$ cat config.mk
export PLATFORM = asap7
export DESIGN_NAME = rank_mr_responder
export DESIGN_NICKNAME = d
export VERILOG_FILES = /design/src/rtl/rank_mr_responder.sv
export SDC_FILE = /design/constraint.sdc
export NUM_CORES = 1
export LEC_CHECK = 0
export BUFFER_PORTS_ARGS = -buffer_cell BUFx2_ASAP7_75t_R
export CAP_MARGIN = 20
export CORE_MARGIN = 1.5
export CORE_UTILIZATION = 45
export CORNER = TC
export DETAILED_ROUTE_END_ITERATION = 6
export PLACE_DENSITY = 0.66
export SLEW_MARGIN = 20
export SYNTH_ARGS = -nofsm -noshare
export SYNTH_HDL_FRONTEND = slang
export SYNTH_SLANG_ARGS = --single-unit
$ cat constraint.sdc
# times in ps, capacitances in fF
create_clock -name pclk_i -period 400 [get_ports pclk_i]
set_input_delay 100 -clock pclk_i [delete_from_list [all_inputs] [get_ports pclk_i]]
set_output_delay 100 -clock pclk_i [all_outputs]
set_load 10 [all_outputs]
$ cat src/rtl/rank_mr_responder.sv
// rank_mr_responder: per-rank engine that accepts MRW/MRR/PPR request edges,
// runs each op for a fixed latency and emits a one-cycle done pulse on expiry.
// Ports:
//   pclk_i, prst_i                    clock, async active-high reset
//   rank_mrw_i/rank_mrr_i/ppr_en_i    request levels per rank (rising edge = request)
//   ppr_fail_inj_i                    forces PPR fail; sampled when a PPR starts
//   mrw/mrr/ppr_done_status_o         one-cycle completion pulses
//   ppr_status_o                      1 = last PPR passed
//   busy_o                            engine active or request pending
//   ovf_o                             sticky: a request was dropped
module rank_mr_responder #(
  parameter int unsigned NB_RANK = 2,
  parameter int unsigned MRW_LAT = 4,
  parameter int unsigned MRR_LAT = 6,
  parameter int unsigned PPR_LAT = 16
) (
  input  logic               pclk_i,
  input  logic               prst_i,
  input  logic [NB_RANK-1:0] rank_mrw_i,
  input  logic [NB_RANK-1:0] rank_mrr_i,
  input  logic [NB_RANK-1:0] ppr_en_i,
  input  logic [NB_RANK-1:0] ppr_fail_inj_i,
  output logic [NB_RANK-1:0] mrw_done_status_o,
  output logic [NB_RANK-1:0] mrr_done_status_o,
  output logic [NB_RANK-1:0] ppr_done_status_o,
  output logic [NB_RANK-1:0] ppr_status_o,
  output logic [NB_RANK-1:0] busy_o,
  output logic [NB_RANK-1:0] ovf_o
);

  localparam int unsigned MAX_LAT_A = (MRW_LAT > MRR_LAT) ? MRW_LAT : MRR_LAT;
  localparam int unsigned MAX_LAT   = (PPR_LAT > MAX_LAT_A) ? PPR_LAT : MAX_LAT_A;
  localparam int unsigned CNT_W     = (MAX_LAT > 1) ? $clog2(MAX_LAT) : 1;

  // Bit order for request/pending/done vectors: [2]=PPR, [1]=MRW, [0]=MRR
  localparam int unsigned OP_W = 3;

  typedef enum logic [1:0] {
    ST_IDLE = 2'd0,
    ST_MRW  = 2'd1,
    ST_MRR  = 2'd2,
    ST_PPR  = 2'd3
  } state_e;

  for (genvar r = 0; r < int'(NB_RANK); r++) begin : g_rank
    state_e            state_q, state_d;
    logic [CNT_W-1:0]  cnt_q, cnt_d;
    logic [OP_W-1:0]   pend_q, pend_d;
    logic [OP_W-1:0]   prev_q, prev_d;
    logic [OP_W-1:0]   done_q, done_d;
    logic              stat_q, stat_d;
    logic              inj_q, inj_d;
    logic              ovf_q, ovf_d;
    logic              busy_q, busy_d;
    logic [OP_W-1:0]   req_v;
    logic [OP_W-1:0]   edge_v;
    logic              slot_free;
    logic              ppr_fin;

    assign req_v = {ppr_en_i[r], rank_mrw_i[r], rank_mrr_i[r]};

    // State and output registers
    always_ff @(posedge pclk_i or posedge prst_i) begin
      if (prst_i) begin
        state_q <= ST_IDLE;
        cnt_q   <= '0;
        pend_q  <= '0;
        prev_q  <= '0;
        done_q  <= '0;
        stat_q  <= 1'b0;
        inj_q   <= 1'b0;
        ovf_q   <= 1'b0;
        busy_q  <= 1'b0;
      end else begin
        state_q <= state_d;
        cnt_q   <= cnt_d;
        pend_q  <= pend_d;
        prev_q  <= prev_d;
        done_q  <= done_d;
        stat_q  <= stat_d;
        inj_q   <= inj_d;
        ovf_q   <= ovf_d;
        busy_q  <= busy_d;
      end
    end

    // Next-state: edge detect, pending capture, expiry and priority launch
    always_comb begin
      state_d   = state_q;
      cnt_d     = cnt_q;
      pend_d    = pend_q;
      done_d    = '0;
      stat_d    = stat_q;
      inj_d     = inj_q;
      ovf_d     = ovf_q;
      busy_d    = busy_q;
      slot_free = 1'b0;
      ppr_fin   = 1'b0;
      prev_d    = req_v;

      edge_v = req_v & ~prev_q;
      // A request whose pending slot is already occupied is lost
      if (|(edge_v & pend_q)) begin
        ovf_d = 1'b1;
      end
      pend_d = pend_q | edge_v;

      if (state_q == ST_IDLE) begin
        slot_free = 1'b1;
      end else if (cnt_q == '0) begin
        slot_free = 1'b1;
        state_d   = ST_IDLE;
        case (state_q)
          ST_MRW: done_d[1] = 1'b1;
          ST_MRR: done_d[0] = 1'b1;
          ST_PPR: begin
            done_d[2] = 1'b1;
            stat_d    = ~inj_q;
            ppr_fin   = 1'b1;
          end
          default: ;
        endcase
      end else begin
        cnt_d = cnt_q - CNT_W'(1);
      end

      if (slot_free) begin
        if (pend_d[2]) begin
          state_d   = ST_PPR;
          cnt_d     = CNT_W'(PPR_LAT - 1);
          pend_d[2] = 1'b0;
          inj_d     = ppr_fail_inj_i[r];
          // Back-to-back PPR: the finishing result stays visible with its pulse
          if (!ppr_fin) begin
            stat_d = 1'b0;
          end
        end else if (pend_d[1]) begin
          state_d   = ST_MRW;
          cnt_d     = CNT_W'(MRW_LAT - 1);
          pend_d[1] = 1'b0;
        end else if (pend_d[0]) begin
          state_d   = ST_MRR;
          cnt_d     = CNT_W'(MRR_LAT - 1);
          pend_d[0] = 1'b0;
        end
      end

      busy_d = (state_d != ST_IDLE) || (|pend_d);
    end

    assign ppr_done_status_o[r] = done_q[2];
    assign mrw_done_status_o[r] = done_q[1];
    assign mrr_done_status_o[r] = done_q[0];
    assign ppr_status_o[r]      = stat_q;
    assign busy_o[r]            = busy_q;
    assign ovf_o[r]             = ovf_q;
  end

endmodule

==> results of run 1 <==
Yosys cell counts (all sizes together), types with 5 or more instances:
cell       count
DFFASRHQN     38
INV           30
NAND2         16
BUF           13
AO21          11
AND4           7
AND3           6
AOI21          6
OA21           6
AND2           5
OR3            5
cell usage in the layout, fill, tap and decap left out, types with 2 or more instances in the layout:
cell and instances:
AO22x2 2, DFFASRHQNx1 38, OR3x1 5, TIEHIx1 38
OAI21x1 3, AO32x1 3, AOI21x1 6, AO33x2 2
INVx1 30, NOR2x1 4, AO21x1 11, AND3x1 6
OR2x2 2, AO22x1 2, AND2x2 5, BUFx2 27
OA21x2 6, AND4x1 7, NAND2x1 16
final cells by class:
type	count	area share (%)
tie	38	5.460
clock buffer	8	2.682
multi-input combinational	89	29.74
timing repair buffer	22	5.316
inverter	30	4.310
tap	54	5.172
sequential	38	47.32
layer usage:
metal  wire [µm]  share of wire (%)  vias to the layer above
M3           201                 51                       78
M5            21                5.3                        0
M4            28                7.1                       24
M2           141                 36                      888
M1             -                  -                      628
M7             0                  0                        -
M6             0                  0                        0
worst min-delay path by stage:
stage                         from             endpoint  slack [ps]
2_1_floorplan  g_rank[0].pend_q[0]  g_rank[0].pend_q[0]          60
3_3_place_gp   g_rank[0].pend_q[0]  g_rank[0].pend_q[0]          64
3_5_place_dp   g_rank[0].pend_q[0]  g_rank[0].pend_q[0]          64
4_1_cts              rank_mrr_i[0]  g_rank[0].prev_q[0]          42
5_1_grt              rank_mrr_i[0]  g_rank[0].prev_q[0]          39
6_report               ppr_en_i[1]  g_rank[1].prev_q[2]          44
stage by stage:
stage          hold WS, ps  std cells  total power [mW]  utilization, %
2_1_floorplan        60.49        208            0.3427               -
3_3_place_gp         64.08        271            0.3512           53.76
3_5_place_dp         64.03        271            0.3516           53.76
4_1_cts              42.13        279            0.4194           55.24
5_1_grt              39.39        279            0.4329           55.24
6_report             43.81        279            0.4178           55.24
state kept, by name, summed over array words and instances, names as in the netlist:
signal	cells
g_rank.busy_q	2
g_rank.cnt_q	8
g_rank.done_q	6
g_rank.inj_q	2
g_rank.ovf_q	2
g_rank.pend_q	6
g_rank.prev_q	6
g_rank.stat_q	2
g_rank.state_q	4
worst register-to-register path, delay by kind of cell (launching register included):
family	cells	stage delay, ps
compound gates	3	126
flops	1	78
simple gates	1	44
kinds of logic (layout without fill, tap and decap cells):
family                 Yosys count  in the layout  share of synthesized area, %
DFF                             38             38                         55.57
buffers and inverters           43             60                         9.336
other                            1             38                        0.1687
AOI/OAI and AO/OA               40             40                         17.44
and+or+nand+nor                 49             49                         17.49
where the power goes:
group,switching [mW],internal [mW]
sequential,0.0359,0.146
clock,0.0354,0.0339
combinational,0.0912,0.0754
==> impl_metrics.tcl, run 1 <==
set metrics [dict create \
    synthCells 171 \
    rows 27 \
    path_delay_family "flip-flops" \
    fmax_mhz 3687 \
    worst-path-buf-inv 2 \
    drive_above_1_share_pct 22.67 \
    cpPeakStageDelay_ps 67 \
    ys_types 30 \
    grt_pass1_vias 1483 \
    slew-limit-headroom_pct 63.15 \
    antennaDiodeCount 0 \
    fillers 316 \
    wire_per_inst_um 1.409 \
    ios 22 \
    grt_overflow 0 \
    fp.dieW_um 10.59 \
    numPortBuffers 21 \
    ys_seq_elements 38 \
    finClkSkew_ps 5.745 \
    r2r_slack_ps 137 \
    min_path_type "in -> reg" \
    leakage_nw 18.94 \
    peakVddDrop_mv 2.555 \
    final-setup-viol-count 0 \
    cp-startpoint "g_rank[0].ovf_q" \
    grt_max_degree 39 \
    gr-usage-m2_pct 9.401 \
    tightest_slew_ps 117.9 \
    ctsResizeCount 0 \
    initial_core_util_pct 47.04 \
    regArea_um2 14.41 \
    first_pass_iters 3 \
    gp_congestion 0.4968 \
    multiInputGateArea_um2 9.054 \
    ys_seq_area_share_pct 55.57 \
    cts_setup_buffers 0 \
    crit_path_end_kind "primary output" \
    drtIter0Drc 41 \
    hold_depth 1 \
    synth.top_cell.area_share_pct 55.57 \
    synth_top_area_cell "DFFASRHQNx1" \
    busiest_layer "M2" \
    fin_setup_tns_ps 0 \
    fin_area_um2 30.44 \
    r2r_cells 4 \
    reg2reg_to "g_rank[0].cnt_q[1]" \
    endpoint "ovf_o[0]" \
    clk_path_buf_depth 2 \
    yosysWarnings 1 \
    crit_path_top_delay_cell "DFFASRHQNx1" \
    worstPathCellList "INVx1 -> BUFx2" \
    crit_type "reg -> out" \
    die-area_um2 112.1 \
    finalCritPeriodShare_pct 67.81 \
    cts-root-buf "BUFx2" \
    die_h_um 10.59 \
    grt_use_m3_pct 8.972 \
    pre_cts_ws_ps 133.6 \
    drc 0 \
    grtUsageTotal_pct 4.553 \
    setup_ws_ps 128.8 \
    avgViaCountPerCell 5.799 \
    clk_latency_ps 53 \
    critPathLaunchType "flip-flop" \
    vias 1618 \
    worstPathArrival_ps 171 \
    report.final.hold_viol_count 0 \
    cts-hold-fix-buffers 0 \
    synthArstFlopShare_pct 100.0 \
    core-area_um2 55.11 \
    max-cap-violations 0 \
    final_net_count 234 \
    synth_ff_type "DFFASRHQNx1" \
    dp_hpwl_um 287.1 \
    synthToLayoutAreaGrowth_pct 17.44 \
    cts_tree "done" \
    syn_area_um2 25.92 \
    h-tree-depth 2 \
    status "finished clean" \
    clk_pin_slew_ps 35 \
    slew_viol_final 0 \
    syn_avg_cell_area_um2 0.1516 \
    critical_path_depth 2 \
    cts_sinks 38 \
    layout_min_cycle_time_ps 271.2 \
    wl_um 393 \
    postRouteAntennaNets 0 \
    crit_fanout 2 \
    rsz0062_at_grt "no" \
    grt_util_m4_pct 1.911 \
    dpl_cell_area_um2 29.63 \
    timing.rr.start "g_rank[0].cnt_q[0]" \
    cts_buffers 5 \
    required_ps 300 \
    p_per_area_nw_per_um2 13720 \
    grt_pass1_wl_um 660 \
    synthTopCellsByArea "DFFASRHQNx1 56%, NAND2x1 5.4%, INVx1 5.1%" \
]
(Power assumes the default switching activity.)
==> run 2, diff against run 1 <==
==> constraint.sdc (replaced) <==
# times in ps, capacitances in fF
create_clock -name pclk_i -period 280 [get_ports pclk_i]
set_input_delay 70 -clock pclk_i [delete_from_list [all_inputs] [get_ports pclk_i]]
set_output_delay 70 -clock pclk_i [all_outputs]
set_load 10 [all_outputs]
==> run 2 against run 1 <==
Effect of this change: sequential cell count did not move; final area rose by 0.14%; non-clock buffer count rose by 4; utilization rose by 0.079 points; critical path type is now reg -> reg; wire length rose by 2.5%; largest power group is now combinational cells; count of clock-buffer cells in the layout fell by 1; setup slack got worse by 98 ps; sequential power rose by 37%; clock skew fell by 0.71 ps.
==> impl_metrics.tcl, run 2 (synthesized netlist as in run 1, its figures left out) <==
set metrics [dict create \
    clk_latency_ps 52 \
    leakage_nw 18.96 \
    grt_pass1_wl_um 697 \
    finClkSkew_ps 5.031 \
    fillers 295 \
    wl_m3_um 207 \
    postRouteAntennaNets 0 \
    crit_type "reg -> reg" \
    die_h_um 10.59 \
    dpl_cell_area_um2 29.98 \
    multiInputGateArea_um2 9.054 \
    clk_pin_slew_ps 34 \
    most-common-layout-cells "38 x DFFASRHQNx1, 38 x TIEHIx1, 30 x INVx1, 28 x BUFx2, 16 x NAND2x1" \
    cpPeakStageDelay_ps 81 \
    crit_path_end_kind "flip-flop" \
    gp_congestion 0.4926 \
    drive_above_1_share_pct 23.68 \
    rsz0062_at_grt "no" \
    initial_core_util_pct 47.04 \
    worst-path-buf-inv 0 \
    final_net_count 238 \
    finalCritPeriodShare_pct 88.93 \
    clockPowerShare_pct 12.7 \
    grt_overflow 0 \
    cts_buffers 5 \
    grt_pass1_vias 1565 \
    synthToLayoutAreaGrowth_pct 17.61 \
    h-tree-depth 2 \
    drtIter0Drc 22 \
    grt_max_degree 39 \
    cts-root-buf "BUFx2" \
    switching_share_pct 39.95 \
    wire_per_inst_um 1.429 \
    avgViaCountPerCell 5.787 \
    regArea_um2 14.41 \
    ios 22 \
    cts_setup_buffers 0 \
    cts_tree "done" \
    slew-limit-headroom_pct 63.93 \
    wl_um 403 \
    fmax_mhz 4016 \
    dp_hpwl_um 294.9 \
    tightest_slew_ps 115.4 \
    dr_wl_m4_um 21 \
    utilization_pct 55.32 \
    largest_reg_flops 8 \
    crit_fanout 7 \
    cts_sinks 38 \
    final_cells 282 \
    fp.dieW_um 10.59 \
    drc 0 \
    report.final.hold_viol_count 0 \
    fin_area_um2 30.49 \
    wl_m2_um 156 \
    required_ps 329 \
    antennaDiodeCount 0 \
    grtUsageTotal_pct 4.759 \
    core-area_um2 55.11 \
    layout_min_cycle_time_ps 249.0 \
    slew_viol_final 0 \
    power_frac_seq_pct 42.9 \
    pwr-share-comb_pct 44.4 \
    max-cap-violations 0 \
    largest-register "g_rank.cnt_q" \
    path_common_cell "AND4x1" \
    worstPathCellList "AND4x1 -> NOR2x1 -> OR4x1 -> AND4x1" \
    worstPathArrival_ps 298 \
    critPathLaunchType "flip-flop" \
    p_int_uw 350.7 \
    clk_path_buf_depth 2 \
    switchingPower_uw 233.4 \
    rows 27 \
    first_pass_iters 3 \
    fin_setup_tns_ps 0 \
    vias 1632 \
    min_path_type "in -> reg" \
    cts-hold-fix-buffers 0 \
    power_uw 584.0 \
    p_per_area_nw_per_um2 19160 \
    final-setup-viol-count 0 \
    status "finished clean" \
    crit_path_top_delay_cell "DFFASRHQNx1" \
    ctsResizeCount 0 \
    path_delay_family "simple AND/OR/NAND/NOR gates" \
    numPortBuffers 21 \
    place_inst 275 \
    die-area_um2 112.1 \
    peakVddDrop_mv 3.842 \
]
run 2: per-stage QoR:
stage | setup slack, ps | hold slack (ps)
6_report | 30.99 | 13.97
5_1_grt | 21.71 | 9.784
4_1_cts | 32.35 | 12.72
3_5_place_dp | 37.82 | 63.27
3_3_place_gp | 39.06 | 64.46
2_1_floorplan | 40.87 | 59.62
run 2: path summary, 6_finish.rpt:
check / startpoint / endpoint / slack (ps) / cells past startpoint
worst min register to register: g_rank[0].pend_q[0] / g_rank[0].pend_q[0] / 62 / 1
max in group asynchronous: prst_i / g_rank[1].prev_q[0] / 196 / 3
worst max-delay path: g_rank[1].cnt_q[1] / g_rank[1].cnt_q[2] / 31 / 4
min in group asynchronous: prst_i / g_rank[0].cnt_q[1] / 49 / 3
worst max register to register: g_rank[1].cnt_q[1] / g_rank[1].cnt_q[2] / 31 / 4
worst min-delay path: rank_mrr_i[0] / g_rank[0].prev_q[0] / 14 / 1
run 2: power by group through the flow:
stage | Clock (mW) | Sequential, mW | Combinational, mW
final | 0.0744 | 0.250 | 0.259
after global routing | 0.0800 | 0.254 | 0.273
after CTS | 0.0760 | 0.250 | 0.259
after detailed placement | 0 | 0.255 | 0.259
after global placement | 0 | 0.255 | 0.258
after floorplan | 0 | 0.252 | 0.238
run 2: layout make-up:
type | count | area share, %
timing repair buffer | 26 | 6.456
clock buffer | 7 | 1.674
tie | 38 | 5.452
tap | 54 | 5.165
multi-input combinational | 89 | 29.70
inverter | 30 | 4.304
sequential | 38 | 47.25
run 2: metal layers:
layer | vias to the layer above | share of wire, % | track usage, %
M1 | 635 | - | -
M2 | 907 | 39 | 9.819
M3 | 69 | 51 | 9.889
M4 | 21 | 5.2 | 1.587
M5 | 0 | 4.5 | 1.827
M6 | 0 | 0 | 0
M7 | - | 0 | 0
